<file path="src/rtl/simon_says_core.sv">
// Simon-says game core: LFSR-driven sequence generation, timed LED playback and player echo checking.
// Optional input timeout in ACCEPT is built when the SIMON_TIMEOUT_EN macro is defined.
module simon_says_core #(
  parameter int          NUM_CH         = 4,
  parameter int          MAX_LEN        = 10,
  parameter int          BLINK_CYCLES   = 25000000,
  parameter int          GAP_CYCLES     = 12500000,
  parameter int          TIMEOUT_CYCLES = 250000000,
  parameter logic [15:0] LFSR_SEED      = 16'hACE1
) (
  input  logic                         CLOCK_50,
  input  logic                         KEY0,
  input  logic                         start,
  input  logic [NUM_CH-1:0]            sw,
  output logic [NUM_CH-1:0]            led,
  output logic [$clog2(MAX_LEN+1)-1:0] level,
  output logic [2:0]                   state,
  output logic                         win,
  output logic                         lose
);

  localparam int IW   = (NUM_CH > 2) ? $clog2(NUM_CH) : 1;
  localparam int LW   = $clog2(MAX_LEN + 1);
  localparam int XW   = (MAX_LEN > 1) ? $clog2(MAX_LEN) : 1;
  localparam int CMAX = (BLINK_CYCLES > GAP_CYCLES) ? BLINK_CYCLES : GAP_CYCLES;
  localparam int CW   = $clog2(CMAX + 1);

  typedef enum logic [2:0] {
    S_IDLE      = 3'd0,
    S_GEN       = 3'd1,
    S_BLINK_ON  = 3'd2,
    S_BLINK_OFF = 3'd3,
    S_ACCEPT    = 3'd4,
    S_CHECK     = 3'd5,
    S_WIN       = 3'd6,
    S_LOSE      = 3'd7
  } state_t;

  state_t            state_r, state_s;
  logic [LW-1:0]     level_r, level_s;
  logic [XW-1:0]     index_r, index_s;
  logic [CW-1:0]     cnt_r, cnt_s;
  logic [15:0]       lfsr_r;
  logic [NUM_CH-1:0] sw_prev_r, cap_r, cap_s, blink_led_r, blink_led_s;
  logic              win_r, win_s, lose_r, lose_s;
  logic              mem_we_s, press_s, timeout_s;
  logic [IW-1:0]     raw_s, rand_sym_s, blink_sym_s;
  logic [IW-1:0]     mem_r [MAX_LEN];

  function automatic logic [NUM_CH-1:0] onehot(input logic [IW-1:0] v);
    return {{(NUM_CH-1){1'b0}}, 1'b1} << v;
  endfunction

  assign raw_s      = lfsr_r[IW-1:0];
  assign rand_sym_s = (raw_s >= IW'(NUM_CH)) ? raw_s - IW'(NUM_CH) : raw_s;
  assign press_s    = (sw_prev_r == '0) && (sw != '0);

`ifdef SIMON_TIMEOUT_EN
  localparam int TW = $clog2(TIMEOUT_CYCLES + 1);
  logic [TW-1:0] tcnt_r;

  // Idle-cycle counter for ACCEPT; cleared outside ACCEPT and on every press.
  always_ff @(posedge CLOCK_50 or negedge KEY0) begin
    if (!KEY0)                            tcnt_r <= '0;
    else if (state_r != S_ACCEPT || press_s) tcnt_r <= '0;
    else                                  tcnt_r <= tcnt_r + TW'(1);
  end

  assign timeout_s = (tcnt_r == TW'(TIMEOUT_CYCLES - 1));
`else
  assign timeout_s = 1'b0;
`endif

  // Next-state and datapath updates for the game FSM.
  always_comb begin
    state_s  = state_r;
    level_s  = level_r;
    index_s  = index_r;
    cnt_s    = cnt_r;
    cap_s    = cap_r;
    win_s    = win_r;
    lose_s   = lose_r;
    mem_we_s = 1'b0;
    case (state_r)
      S_IDLE, S_WIN, S_LOSE: begin
        if (start) begin
          state_s = S_GEN;
          level_s = '0;
          win_s   = 1'b0;
          lose_s  = 1'b0;
        end else begin
          state_s = state_r;
        end
      end
      S_GEN: begin
        mem_we_s = 1'b1;
        level_s  = level_r + LW'(1);
        index_s  = '0;
        cnt_s    = '0;
        state_s  = S_BLINK_ON;
      end
      S_BLINK_ON: begin
        if (cnt_r == CW'(BLINK_CYCLES - 1)) begin
          cnt_s   = '0;
          state_s = S_BLINK_OFF;
        end else begin
          cnt_s = cnt_r + CW'(1);
        end
      end
      S_BLINK_OFF: begin
        if (cnt_r == CW'(GAP_CYCLES - 1)) begin
          cnt_s = '0;
          if (LW'(index_r) + LW'(1) < level_r) begin
            index_s = index_r + XW'(1);
            state_s = S_BLINK_ON;
          end else begin
            index_s = '0;
            state_s = S_ACCEPT;
          end
        end else begin
          cnt_s = cnt_r + CW'(1);
        end
      end
      S_ACCEPT: begin
        if (press_s) begin
          cap_s   = sw;
          state_s = S_CHECK;
        end else if (timeout_s) begin
          lose_s  = 1'b1;
          state_s = S_LOSE;
        end else begin
          state_s = S_ACCEPT;
        end
      end
      S_CHECK: begin
        if (cap_r == onehot(mem_r[index_r])) begin
          if (LW'(index_r) + LW'(1) < level_r) begin
            index_s = index_r + XW'(1);
            state_s = S_ACCEPT;
          end else if (level_r < LW'(MAX_LEN)) begin
            state_s = S_GEN;
          end else begin
            win_s   = 1'b1;
            state_s = S_WIN;
          end
        end else begin
          lose_s  = 1'b1;
          state_s = S_LOSE;
        end
      end
      default: state_s = S_IDLE;
    endcase
  end

  // Playback LED is registered one cycle ahead; at level 0 the symbol being written is bypassed.
  always_comb begin
    if (state_r == S_GEN && level_r == '0) blink_sym_s = rand_sym_s;
    else                                   blink_sym_s = mem_r[index_s];
    if (state_s == S_BLINK_ON) blink_led_s = onehot(blink_sym_s);
    else                       blink_led_s = '0;
  end

  // State, counters, flags and LFSR registers.
  always_ff @(posedge CLOCK_50 or negedge KEY0) begin
    if (!KEY0) begin
      state_r     <= S_IDLE;
      level_r     <= '0;
      index_r     <= '0;
      cnt_r       <= '0;
      lfsr_r      <= LFSR_SEED;
      sw_prev_r   <= '0;
      cap_r       <= '0;
      win_r       <= 1'b0;
      lose_r      <= 1'b0;
      blink_led_r <= '0;
    end else begin
      state_r     <= state_s;
      level_r     <= level_s;
      index_r     <= index_s;
      cnt_r       <= cnt_s;
      lfsr_r      <= {lfsr_r[14:0], lfsr_r[15] ^ lfsr_r[13] ^ lfsr_r[12] ^ lfsr_r[10]};
      sw_prev_r   <= sw;
      cap_r       <= cap_s;
      win_r       <= win_s;
      lose_r      <= lose_s;
      blink_led_r <= blink_led_s;
    end
  end

  // Sequence memory has no reset; only entries below level are ever read.
  always_ff @(posedge CLOCK_50) begin
    if (mem_we_s) mem_r[XW'(level_r)] <= rand_sym_s;
  end

  assign led   = (state_r == S_ACCEPT) ? sw : blink_led_r;
  assign level = level_r;
  assign state = state_r;
  assign win   = win_r;
  assign lose  = lose_r;

endmodule

</file>
<file path="config.mk">
export PLATFORM = asap7
export DESIGN_NAME = simon_says_core
export DESIGN_NICKNAME = d
export VERILOG_FILES = /design/src/rtl/simon_says_core.sv
export SDC_FILE = /design/constraint.sdc
export NUM_CORES = 1
export LEC_CHECK = 0
export ABC_AREA = 0
export BUFFER_PORTS_ARGS = -buffer_cell BUFx2_ASAP7_75t_R
export CAP_MARGIN = 20
export CORE_MARGIN = 3
export CORE_UTILIZATION = 59
export CORNER = BC
export DETAILED_ROUTE_END_ITERATION = 10
export GPL_ROUTABILITY_DRIVEN = 0
export MAX_ROUTING_LAYER = M5
export PLACE_DENSITY_LB_ADDON = 0.08
export RECOVER_POWER = 100
export SLEW_MARGIN = 20
export SYNTH_ARGS = -nofsm -noshare
export SYNTH_HDL_FRONTEND = slang
export SYNTH_SLANG_ARGS = --single-unit
</file>
<file path="constraint.sdc">
# times in ps, capacitances in fF
create_clock -name CLOCK_50 -period 430 [get_ports CLOCK_50]
set_input_delay 129 -clock CLOCK_50 [delete_from_list [all_inputs] [get_ports CLOCK_50]]
set_output_delay 129 -clock CLOCK_50 [all_outputs]
set_load 10 [all_outputs]
</file>
* Yosys cells after proc, flatten, opt, wreduce, memory -nomap -nowiden
Memories as Yosys holds them, arrays and structs flattened.
Cells that the tools add are included.
** Storage, ports and cells
- Flip-flop bits (word level) :: 66
- Latch bits :: 0
- Bits in writable memories :: 20
- Memory bits (read-only) :: 0
- Bits of input ports :: 7
- Output and inout port bits :: 13
- Word-level logic and storage cells :: 83
- Memories kept :: 1
** Operators by class
- $add $sub $neg :: 3
- $mul :: 0
- Divide/modulo/power cells :: 0
- $lt $le $gt $ge :: 2
- Equality and inequality tests :: 16
- Shifts and indexed selects :: 2
- Mux-type cells :: 32
- Bitwise operators :: 3
- Reduce and logical (&&, ||, !) cells :: 14
** Memories
- mem_r :: depth 10, width 2, rd ports 2, clocked after Yosys merged registers in 0, wr ports 1, line 48 : logic [IW-1:0] mem_r [MAX_LEN];
** Operators by type and width (count)
- 25-bit case mux with 3 select lines :: 1
- 25-bit two-way mux :: 2
- 4-bit two-way mux :: 7
- 25-bit by 1-bit adder with 25-bit output (second input constant) :: 1
- 25-bit by 24-bit == test with 1-bit output (second input constant) :: 1
- 25-bit == test (second input constant) :: 1
- 3-bit two-way mux :: 7
- 3-bit case mux with 6 select lines :: 1
- 3-bit == test (second input constant) :: 4
- 4-bit case mux with 3 select lines :: 1
- 2-bit inequality test (second input constant) :: 5
- 3-bit by 2-bit == test with 1-bit output (second input constant) :: 3
- 1-bit two-way mux :: 9
- 4-bit by 1-bit adder with 4-bit output (second input constant) :: 2
- 4-bit zero test :: 2
- 4-bit case mux with 2 select lines :: 1
- 1-bit by 2-bit << shifter with 4-bit output (first input constant) :: 2
- 5-bit AND reduction :: 1
- 4-bit == test :: 1
- 4-bit less-than comparator :: 1
- 4-bit less-than comparator (second input constant) :: 1
- 1-bit case mux with 2 select lines :: 2
- 2-bit AND reduction :: 2
- 2-bit nonzero test :: 2
- other kinds (9) :: 12

* Logic depth before layout (Yosys ltp)
Gate-level depths: netlist of the first run.
An unclocked memory read counts as a cell.
- Word-level depth :: 9
- Depth in mapped cells :: 15
- Mapped depth without buffers :: 13

* Least setup slack after synthesis of the first run
OpenSTA, ideal clock, no wires.
- Path kind :: reg-to-reg
- Start point :: register cnt_r[2]
- End point :: register cnt_r[24]
- Setup time :: 14.6 ps
- Arrival :: 347.6 ps
- Required time :: 415.4 ps
- Slack :: 67.8 ps
- Cell stages (with the launch flop) :: 13
- Path buffers :: 0
- Clock period less this slack :: 362.2 ps
- Cells stage by stage :: DFFASRHQNx1 OR3x1 OR4x1 OR3x1 OR3x1 OR2x2 OR3x1 OR3x2 OR4x1 OR2x2 OR4x1 XNOR2x1 AND2x4
** Between the ends
- Cells in the longest elaborated chain, start to end :: 3
- Elaborated cells between the ends (all ways) :: 6
- Classes of those cells :: 1 x add/sub; 2 x eq/ne; 3 x mux
** RTL lines
- start, declared :: line 42 : logic [CW-1:0] cnt_r, cnt_s;
- start signal, assigned :: line 180 : cnt_r <= cnt_s;
- 25-bit by 1-bit adder with 25-bit output, or another cell as far along :: line 107, 121
- 25-bit two-way mux, on equally long branches :: line 111, 103
- 25-bit case mux with 3 select lines (*) :: line 84 : case (state_r)
Mark *: on every way between the ends. The rest lies on a longest branch, timed or not.
A chain may end at the register's enable or synchronous reset.

* Worst setup path in the final report of the first run
- Start point :: register index_r[1]
- End point :: register blink_led_r[2]
** Between the ends
- Cells in the longest elaborated chain, start to end :: 9
- Elaborated cells between the ends (all ways) :: 19
- Classes of those cells :: 1 x add/sub; 1 x order compare; 2 x eq/ne; 2 x shift; 12 x mux; 1 x memory
** RTL lines
- start, declared :: line 41 : logic [XW-1:0] index_r, index_s;
- start signal, assigned :: line 179 : index_r <= index_s;
- 4-bit by 1-bit adder with 4-bit output / memory 10 x 2 bit (equally long branches)
- 4-bit less-than comparator / 1-bit by 2-bit << shifter with 4-bit output (equally long branches) :: line 113, 137, 51
- 4-bit two-way mux, or another cell as far along :: line 137 : if (LW'(index_r) + LW'(1) < level_r) begin
- 4-bit two-way mux, on equally long branches :: line 136, 111
- 4-bit case mux with 3 select lines (*) :: line 84
- via index_s[1] :: line 41
- memory 10 x 2 bit (*)
- 2-bit two-way mux (*) :: line 157 : if (state_r == S_GEN && level_r == '0) blink_sym_s = rand_sym_s;
- 1-bit by 2-bit << shifter with 4-bit output (*) :: line 51 : return {{(NUM_CH-1){1'b0}}, 1'b1} << v;
- 4-bit two-way mux (*) :: line 159 : if (state_s == S_BLINK_ON) blink_led_s = onehot(blink_sym_s);
- via blink_led_s[2] :: line 44 : logic [NUM_CH-1:0] sw_prev_r, cap_r, cap_s, blink_led_r, blink_led_s;
- end signal, assigned :: line 186 : blink_led_r <= blink_led_s;
- end, declared :: line 44
Mark *: on every way through the listed nets, which the timed path passes. The rest lies on a longest branch.

==> reports/summary.md, run 1 <==
For the number of rows in the core area, the log shows 40. Of all cell types, the one taking the most synthesized area is DFFASRHQNx1_ASAP7_75t_R. The instance count after placement with tap cells included was 687. Dividing the detail-routed via count by the number of cells gives 7.11. The run gives 564 um as the length of routed wiring on M2.

The tools report the element type at the critical path start as a flop. The buffer cell driving the clock tree root is BUFx4_ASAP7_75t_R. Summing all non-filler instances in the final layout gives an area of 79.2 um^2. The final max-slew violation count is 0. The signal on the critical path passes through BUFx2 > NAND2x1 > OA211x2 > OR4x1 > NAND3x1 > AND3x1 > OR4x1 > AND3x1 > AOI221x1 > INVx2 > AND4x1 > AO221x1 > OA31x2 > AND2x2. Worst hold path cell count: 1. The number of warnings printed during yosys synthesis is 1, and the number of H-tree branching levels is 3. The final layout contains routed wiring with a total length of 1350 um.

The area share of the largest cell type after synthesis is 34.7%. For this run, the top clock speed supported by timing is 2470 MHz. After the first detailed-routing iteration, the DRC count stood at 161.

The synthesis-to-layout area growth is 9.87%. For hold timing, the worst endpoint is lfsr_r[9]. Summed over all layers, the global routing overflow is 0. The number of global-route vias before repair was 4499.

The tools report the first-pass GRT wire length as 2200 um. The detailed-route wire length per cell is 1.92 um, and the count of buffers inserted at the top-level ports is 19. Data on the critical path is required at its endpoint by 465 ps. Setup repair after global routing left no endpoint under its margin.

The run gives 0.0441 uW as the leakage power figure. The kind of critical path is flop to flop. In this run the worst hold path is classified as flop to flop. TritonCTS built the clock tree. The stage delay of the slowest cell on the critical path works out to 40 ps. The endpoint identified for the worst register-to-register timing path is blink_led_r[2].

The cell area after synthesis is 72.1 um^2. The core region is 119 um^2. After clock tree synthesis, the setup repair step added 0 buffers. In the layout the commonest cells are DFFASRHQNx1_ASAP7_75t_R, TIEHIx1_ASAP7_75t_R, NAND2x1_ASAP7_75t_R, INVx1_ASAP7_75t_R, AND3x1_ASAP7_75t_R. Summing over every cut layer, the via total after detailed routing is 4995. The clock arrives with 3.53 ps of skew. Post-layout minimum cycle time: 405 ps. The count of nets left with antenna violations after detail routing was 0. For the initial cell density of the core, the log shows 60.6%. The width of the die is 17.1 um, and the routed length on M4 is 124 um. At the placement stage, the worst setup path has a slack of 42.4 ps.

Cell class contributing the biggest share of worst-path delay: simple AND/OR/NAND/NOR gates. Measured against its own limit, the worst slew margin works out to 46.2%. No sink is reached through more buffers than the 2 on the longest clock path.

The highest fanout seen on the critical path works out to 22. The full die area is 291 um^2. Setup violations remaining at the end of the flow were counted as 0. The most frequently used flop master after synthesis was DFFASRHQNx1_ASAP7_75t_R. The cell with the largest stage delay on the worst path is DFFASRHQNx1_ASAP7_75t_R. The arrival time at the worst endpoint is 440 ps, and the average footprint of a synthesized cell is 0.135 um^2.

The number of antenna diodes in the final layout is 0. Across the VDD grid, the largest voltage drop is 5.44 mV. Across the run, the number of max-cap violations was 0. The clock sink count was 86. Global routing used 7.40% of the available tracks across all layers.

The count of endpoints failing hold in the final timing report was 0; the number of nets in the layout was 625. Register area share after synthesis: 42.8%. For the pin with the worst max-slew slack, the measured transition is 172 ps.

The ratio of total power to cell area came out at 9980 nW/um^2. DRC violation count after routing: 0. The CTS buffer count came out at 9.

The pre-antenna-repair detailed-routing pass consisted of 4 iterations. For the final routed database, the setup TNS stands at 0 ps. The run gives 47 as the largest net degree at the start of global routing. Once layout is complete, the cells apart from fillers number 703.

The synthesized design contains 86 register bits. For the worst-skew pair, the clock arrives at the later sink with an insertion delay of 48 ps. Measured along the y axis, the die boundary spans 17.1 um. The synthesized netlist contains 38 unique library cells.

The buffer and inverter count on the worst path works out to 2. The async set-or-reset flop fraction in the synthesized netlist is 76.7%. The kind of end point of the critical path was a flop. By area the synthesized netlist is led by DFFASRHQNx1_ASAP7_75t_R, DFFHQNx1_ASAP7_75t_R, NAND2x1_ASAP7_75t_R, OA21x2_ASAP7_75t_R, AND3x1_ASAP7_75t_R. In this run the count of I/O pins placed on the die edge is 20. The flow ran to the end, and the final reports show no timing, DRC or antenna violations.

The clock-pin slew on the worst setup and hold paths was 19 ps. The detailed-routed wire length on M3 is 638 um, and the post-DP HPWL is 1040 um. Counting cells, the worst reg-to-reg path comes to 14. The post-route netlist has 25.5% of its cells at a drive strength greater than 1. The worst register-to-register path has a setup slack of 25 ps. In this run, post-CTS hold repair placed 0 buffers. The source of the worst register-to-register timing path was index_r[1].

The worst min-delay path startpoint is lfsr_r[8]. Setup slack on the critical path of the routed design comes to 25.3 ps. Of the available clock period, the critical path in the final layout requires 94.1%. For the instance area after placement, the log shows 77.8 um^2. Measured on the finished design, the core utilization comes to 66.6%.

Synthesis handed over a netlist of 535 instances. In this run, post-CTS repair resized a total of 0 instances.
==> per-stage QoR <==
| step | hold WS, ps | total power, uW |
|---|---|---|
| after floorplan | 30.8 | 587 |
| after global placement | 31.1 | 625 |
| after detailed placement | 31.1 | 629 |
| after CTS | 30.4 | 795 |
| after global routing | 31.7 | 819 |
| final | 30.5 | 791 |
==> how the worst max path moves through the flow <==
stage | start | to | slack (ps) | cells after the start
6_report | index_r[1] | blink_led_r[2] | 25 | 14
5_1_grt | index_r[1] | blink_led_r[3] | 15 | 14
4_1_cts | index_r[1] | blink_led_r[3] | 40 | 14
3_5_place_dp | index_r[1] | blink_led_r[3] | 42 | 14
3_3_place_gp | index_r[1] | blink_led_r[3] | 48 | 14
2_1_floorplan | cnt_r[2] | cnt_r[24] | 68 | 12
==> per-layer routing <==
metal / GRT usage (%) / share of wire [%]
M2: 14.2 / 42
M3: 10.7 / 47
M4: 1.28 / 9.2
M5: 1.38 / 1.6
M6: - / 0
M7: - / 0
==> layout make-up <==
| type | instances | area, um^2 |
|---|---|---|
| fillers | 636 | 39.7 |
| multi-input cells | 368 | 37.0 |
| flip-flops and latches | 86 | 30.9 |
| tie cells | 66 | 2.89 |
| inverters | 62 | 2.76 |
| well taps | 80 | 2.33 |
| repair buffers | 25 | 1.85 |
| clock buffers | 12 | 1.21 |
| clock inverters | 4 | 0.292 |
==> Yosys cell counts (11+ instances only) <==
master                   count
NOR2x1_ASAP7_75t_R          13
INVx1_ASAP7_75t_R           59
BUFx2_ASAP7_75t_R           14
NAND2x1_ASAP7_75t_R         65
OAI21x1_ASAP7_75t_R         12
OA21x2_ASAP7_75t_R          42
AO21x1_ASAP7_75t_R          30
DFFASRHQNx1_ASAP7_75t_R     66
AND3x1_ASAP7_75t_R          46
AND4x1_ASAP7_75t_R          11
AND2x2_ASAP7_75t_R          31
OR2x2_ASAP7_75t_R           14
DFFHQNx1_ASAP7_75t_R        20
OR4x1_ASAP7_75t_R           24
OR3x1_ASAP7_75t_R           20
==> flip-flops by register name, indices dropped and copies added, names as in the netlist <==
signal	count
state	3
cnt_r	25
lose	1
cap_r	4
mem_r	20
level	4
index_r	4
blink_led_r	4
lfsr_r	16
sw_prev_r	4
win	1
==> power breakdown <==
group / internal, uW / total (uW) / switching (uW)
Clock: 68.9 / 170 / 101
Sequential: 272 / 318 / 46.2
Combinational: 129 / 303 / 174
==> cells by family after synthesis <==
| group | share of synthesized area (%) |
|---|---|
| XOR/XNOR | 3.13 |
| AND/OR/NAND/NOR | 30.2 |
| flip-flops | 42.8 |
| other | 0.0607 |
| AO/OA/AOI/OAI | 18.1 |
| buffers and inverters | 5.76 |
No activity file was read; power rests on OpenSTA's default activity.
==> run 2: changes to the inputs <==
CORE_UTILIZATION = 62   (was 59)
==> reports/summary.md, run 2 (same netlist as run 1, synthesis figures left out) <==
In this run the tightest slew margin relative to its limit is 47.9%. Global-route usage over all layers: 7.53%. Once the clock tree was built, the setup fixing pass inserted 0 buffers.

The ratio of total power to cell area came out at 9940 nW/um^2. The initial utilization of the core area, before any placement, comes to 63.7%. The die covers 282 um^2.

The critical path is of the flop to flop type. The setup check on the worst reg-to-reg path leaves a slack of 30 ps. The number of setup violations in the final report was 0; the total detailed-routing wirelength was 1350 um. STA puts the critical path data arrival time at 434 ps. Count of endpoints failing hold in the final timing report: 0.

VDD sags by at most 5.15 mV. For this run, design rule violations remaining after detail routing come to 0. The logs give 20 for the count of boundary I/O pins and 625 for the number of nets in the layout. For this run, the top clock speed supported by timing is 2500 MHz. Counting the fill cells in the layout gives 604. Register with the highest flop count: cnt_r. The switching part of the total came out at 41.6%. The first detailed-routing pass took 4 iterations. The die is 16.8 um wide.

Combinational logic is responsible for 38.5% of the overall power. The first-pass GRT wire length is 2210 um. The run gives 21.1% as the share of power burned in the clock network. After detailed routing, the average wire length per cell comes to 1.92 um. The number of antenna diodes is 0.

The number of placed instances, taps included, is 685. The run finished with clean final reports. TritonCTS built the clock tree. The worst-skew pair later-pin latency is 48 ps. The tree built by TritonCTS fans out to 86 sinks. The detail route stage leaves a number of antenna-violating nets equal to 0. Buffer cell driving the clock tree root: BUFx4_ASAP7_75t_R. In the final layout, the multi-input gates occupy 37.0 um^2. The tools report the count of routing violations after the opening detailed-route iteration as 182.

The total area inside the core boundary comes to 113 um^2. The register with the most flip-flops in the layout has 25 of them. The reported max-cap violation count came out at 0. The tools report the element type at the critical path start as a flop. Along the worst path, the maximum fanout reaches 22. The total area of sequential cells was 30.9 um^2; the total number of vias was 5092.

Final cell count without fillers: 701. The total negative setup slack is 0 ps, and the net switching component of the power is 327 uW. The fraction of layout instances using a drive strength above 1 was 25.4%; the final max-slew violation count was 0. STA classifies the critical path endpoint as a flop.

The largest registers in the layout are cnt_r (25), mem_r (20), lfsr_r (16). The internal portion of total power is 460 uW. Measured along the y axis, the die boundary spans 16.8 um. Entering global routing, the biggest net connects 50 pins. In this run, post-CTS hold repair placed 0 buffers.

In the layout the commonest cells are DFFASRHQNx1_ASAP7_75t_R, TIEHIx1_ASAP7_75t_R, NAND2x1_ASAP7_75t_R, INVx1_ASAP7_75t_R, AND3x1_ASAP7_75t_R. Setup repair after global routing left no endpoint under its margin. The run gives 2 as the buffer depth of the longest clock path. The count of buffers inserted at the top-level ports is 19. The number of H-tree branching levels is 3, and the post-DP HPWL is 1040 um. The post-cts resize count is 0, and the sequential fraction of design power is 40.3%.

The analysis attributes to cell leakage a power of 0.0441 uW. Counting I/O delays and the setup requirement, the final critical path takes 400 ps. For the worst setup path, the data required time is 464 ps.

The synthesis-to-layout area growth is 9.72%. The worst hold path belongs to the class flop to flop. After clock tree synthesis, the clock-pin slew on the worst setup and hold paths is 20 ps. Slew at the pin closest to its max-slew limit: 167 ps. The per-cell via count in the routed design was 7.26; the number of rows in the core area was 39.

On the final layout, the worst clock skew is 3.26 ps. For the number of global-route vias before repair, the log shows 4581. Total congestion overflow: 0. The CTS buffer count is 9, and the post-route clock period utilization is 93.0%.
==> run 2: cell types whose count changed in the layout (fill, tap and decap cells not counted), sizes merged <==
| cell | previous run | this run |
|---|---|---|
| BUF | 37 | 34 |
| INV | 66 | 69 |
==> run 2: worst max-delay path: stages, from the launching register on <==
cell                     delay, ps
DFFASRHQNx1_ASAP7_75t_R         41
BUFx3_ASAP7_75t_R               27
NAND2x1_ASAP7_75t_R             10
OA211x2_ASAP7_75t_R             27
OR4x1_ASAP7_75t_R               31
NAND3x1_ASAP7_75t_R             17
AND3x1_ASAP7_75t_R              19
OR4x1_ASAP7_75t_R               40
AND3x1_ASAP7_75t_R              33
AOI221x1_ASAP7_75t_R            30
INVx2_ASAP7_75t_R               18
AND4x1_ASAP7_75t_R              28
AO221x1_ASAP7_75t_R             18
OA31x2_ASAP7_75t_R              21
AND2x2_ASAP7_75t_R              14
==> run 2: final timing paths <==
kind / from / end / cells past startpoint
min in group asynchronous: KEY0 / cnt_r[8] / 1
max in group asynchronous: KEY0 / cnt_r[22] / 2
hold reg to reg: lfsr_r[3] / lfsr_r[4] / 1
hold / removal: lfsr_r[3] / lfsr_r[4] / 1
setup reg to reg: index_r[1] / blink_led_r[2] / 14
setup / recovery: index_r[1] / blink_led_r[2] / 14
==> run 2: cell type report <==
type,instances,share of cell area (%)
Inverter,62,3.48
Timing Repair Buffer,25,2.36
Tie cell,66,3.65
Multi-Input combinational cell,368,46.8
Clock buffer,9,1.16
Sequential cell,86,39.0
Tap cell,78,2.87
Clock inverter,7,0.663
==> run 2: power by group through the flow <==
| stage | clock network [uW] | logic (uW) | registers [uW] |
|---|---|---|---|
| after floorplan | 0 | 279 | 307 |
| after global placement | 0 | 300 | 325 |
| after detailed placement | 0 | 304 | 325 |
| after CTS | 168 | 304 | 317 |
| after global routing | 176 | 317 | 320 |
| final | 166 | 303 | 317 |
==> run 2: metrics by stage <==
step                hold WS (ps)  instance area, um^2  worst slack [ps]  util, %  power (uW)
floorplan                   30.8                 75.0              67.8        -         587
global placement            31.8                 77.7              48.0     68.7         624
detailed placement          31.8                 77.7              42.5     68.7         628
CTS                         29.3                 79.2              37.8     70.0         789
global route                30.6                 79.1              19.8     69.9         812
finish                      28.6                 79.1              30.1     69.9         787
==> run 2: per-layer routing <==
layer | global-route usage (%) | routed length, um
M2 | 14.0 | 540
M3 | 11.3 | 659
M4 | 1.32 | 124
M5 | 1.46 | 21
M6 | - | 0
M7 | - | 0
==> run 3: changes to the inputs <==
PLACE_DENSITY_LB_ADDON = 0.25   (was 0.08)
==> reports/summary.md, run 3 (same netlist as run 1, synthesis figures left out) <==
In this run the clock root is driven by a BUFx4_ASAP7_75t_R. 0 antenna diodes ended up in the layout. The detail route stage leaves a number of antenna-violating nets equal to 0. TritonCTS built the clock tree. The multi-input combinational cells in the finished layout cover a total of 37.0 um^2.

In the final layout, the registers with the most flip-flops are cnt_r (25), mem_r (20), lfsr_r (16). The number of gates resized after CTS was 0. Setup violations remaining at the end of the flow were counted as 0.

Summed over all failing endpoints, the final setup total negative slack is 0 ps. For the count of routing violations after the opening detailed-route iteration, the log shows 162. Once the clock tree was built, the setup fixing pass inserted 0 buffers.

VDD sags by at most 5.56 mV. Dividing the detail-routed via count by the number of cells gives 7.17. Highest routed metal layer: M5. Number of global-route vias before repair: 4515. Count of buffers inserted at the top-level ports: 19.

By startpoint and endpoint, the worst setup path is classified as flop to flop. In this run the power density over the cells is 10400 nW/um^2. The CTS buffer count was 9. Detailed-routed wire length on M3: 640 um. The logs give 0 for the count of endpoints failing hold in the final timing report and 2150 um for the first-pass GRT wire length. Class of the tightest hold or removal check: flop to flop.

The first detailed-routing pass took 4 iterations. In the final layout, flip-flops and latches occupy 30.9 um^2. In the routed design, unresolved DRC markers number 0. Stage delay of the slowest cell on the critical path: 60 ps. The filler cells instantiated in the layout total 603. Clock sink count: 86.

STA classifies the critical path endpoint as a flop. After layout, the minimum clock period comes to 407 ps. The logs give 1330 um for the total detailed-routing wirelength and 466 ps for the required time at the endpoint of the critical path. The slowest stage of the critical path belongs to the cell DFFASRHQNx1_ASAP7_75t_R.

CTS built an H-tree with a depth of 3. The run gives 832 uW as the total power draw. Fmax: 2450 MHz.

The tools report the worst-case clock skew as 3.32 ps. Tracing the worst setup path back leads to its startpoint at index_r[0]. Max-cap violations in this run came to 0. The tools report the length of routed wiring on M2 as 528 um.

Setup repair after global routing left no endpoint under its margin. The top cell types in the final layout, fill and taps aside, are DFFASRHQNx1_ASAP7_75t_R, TIEHIx1_ASAP7_75t_R, NAND2x1_ASAP7_75t_R, INVx1_ASAP7_75t_R, AND3x1_ASAP7_75t_R. The tools report the worst-skew pair later-pin latency as 48 ps. The final max-slew violation count was 0. The startpoint identified for the worst hold timing path is lfsr_r[2]. The arrival time at the worst endpoint was 443 ps; the utilization after layout was 70.4%.

Clock-pin slew was measured on the worst setup and hold paths at 19 ps. For this configuration, the core starts out at a cell density of 63.7%. The flow ran to the end, and the final reports show no timing, DRC or antenna violations. The tools report the post-DP HPWL as 1020 um.

The leakage power figure was 0.0447 uW; the core footprint was 113 um^2. The die covers 282 um^2. cnt_r holds more flip-flops than any other register.

The critical path goes through INVx2 > OA211x2 > OR4x1 > NAND3x1 > AND3x1 > OR4x1 > AND3x1 > AOI221x1 > INVx2 > AND4x1 > AO221x1 > OA31x2 > AND2x2. The count of hold buffers inserted by post-cts repair was 0; the highest fanout seen on the critical path was 13. In the finished design, the share of the clock period the worst path needs comes to 94.8%. In this run the deepest clock path goes through 2 buffers. The slew at the pin closest to its max-slew limit was 181 ps; the worst slack after detailed placement was 32.6 ps.

The synthesis-to-layout area growth is 10.5%. The run gives 43.5% as the remaining max-slew budget at the tightest pin. Cells with a size suffix above 1 make up 25.5% of the layout. The total number of vias came out at 5027. Across every metal layer, demand over resource in global routing totals 7.34%. Setup slack closes at 22.5 ps.

After the last flow step, the layout net total stands at 625. In the detailed route, the total length drawn on M4 is 138 um. The worst setup path is launched from a flop.

The source of the worst register-to-register timing path was index_r[0]. The run gives 0 as the total congestion overflow. The register with the most flip-flops in the layout has 25 of them. 20 I/O pins were placed. The detailed-route wire length per cell was 1.89 um. The height of the die is 16.8 um, and the number of rows in the core area is 39. The width of the die was 16.8 um; the largest net degree at the start of global routing was 53.
==> run 3: cell count changes in the layout (fill, tap and decap cells not counted) <==
cell and change:
BUFx3_ASAP7_75t_R -1, INVx1_ASAP7_75t_R -1, INVx3_ASAP7_75t_R -3, BUFx8_ASAP7_75t_R +2, INVx5_ASAP7_75t_R -1, BUFx2_ASAP7_75t_R +1
INVx2_ASAP7_75t_R -1, BUFx12_ASAP7_75t_R +2, INVx4_ASAP7_75t_R +2
==> run 3: path summary, 6_finish.rpt <==
check / slack (ps) / cells past startpoint / to
max: 23 / 13 / blink_led_r[2]
min reg2reg: 31 / 1 / lfsr_r[3]
max reg2reg: 23 / 13 / blink_led_r[2]
min: 31 / 1 / lfsr_r[3]
min in group asynchronous: 115 / 1 / cnt_r[5]
max in group asynchronous: 228 / 2 / cnt_r[22]
==> run 3: metal layers <==
metal / up-vias / track usage, %
M2: 2770 / 13.8
M4: 16 / 1.30
M7: - / -
M6: 0 / -
M3: 299 / 10.8
M1: 1942 / -
M5: 0 / 1.42
==> run 3: power by group <==
group	total (uW)	switching (uW)	internal, uW
combinational	307	177	130
sequential	313	41.6	272
clock	212	105	107
total	832	324	509
==> run 3: metrics by stage <==
| stage | area, um^2 | instances | hold slack (ps) |
|---|---|---|---|
| 2_1_floorplan | 75.0 | 600 | 30.8 |
| 3_3_place_gp | 77.7 | 685 | 31.2 |
| 3_5_place_dp | 77.7 | 685 | 31.5 |
| 4_1_cts | 79.8 | 701 | 31.2 |
| 5_1_grt | 79.7 | 701 | 31.9 |
| 6_report | 79.7 | 701 | 31.1 |
==> run 3: worst max-delay path: cells and delay by family, from the launching register on <==
family / cells / cell delay (ps)
simple gates: 7 / 183
compound gates: 4 / 107
buf+inv: 2 / 42
flops: 1 / 60
==> run 3: layout make-up <==
class / instances / share of cell area (%)
Inverter: 62 / 3.46
Timing Repair Buffer: 25 / 2.32
Clock buffer: 13 / 2.18
Tap cell: 78 / 2.85
Sequential cell: 86 / 38.7
Multi-Input combinational cell: 368 / 46.5
Clock inverter: 3 / 0.348
Tie cell: 66 / 3.62
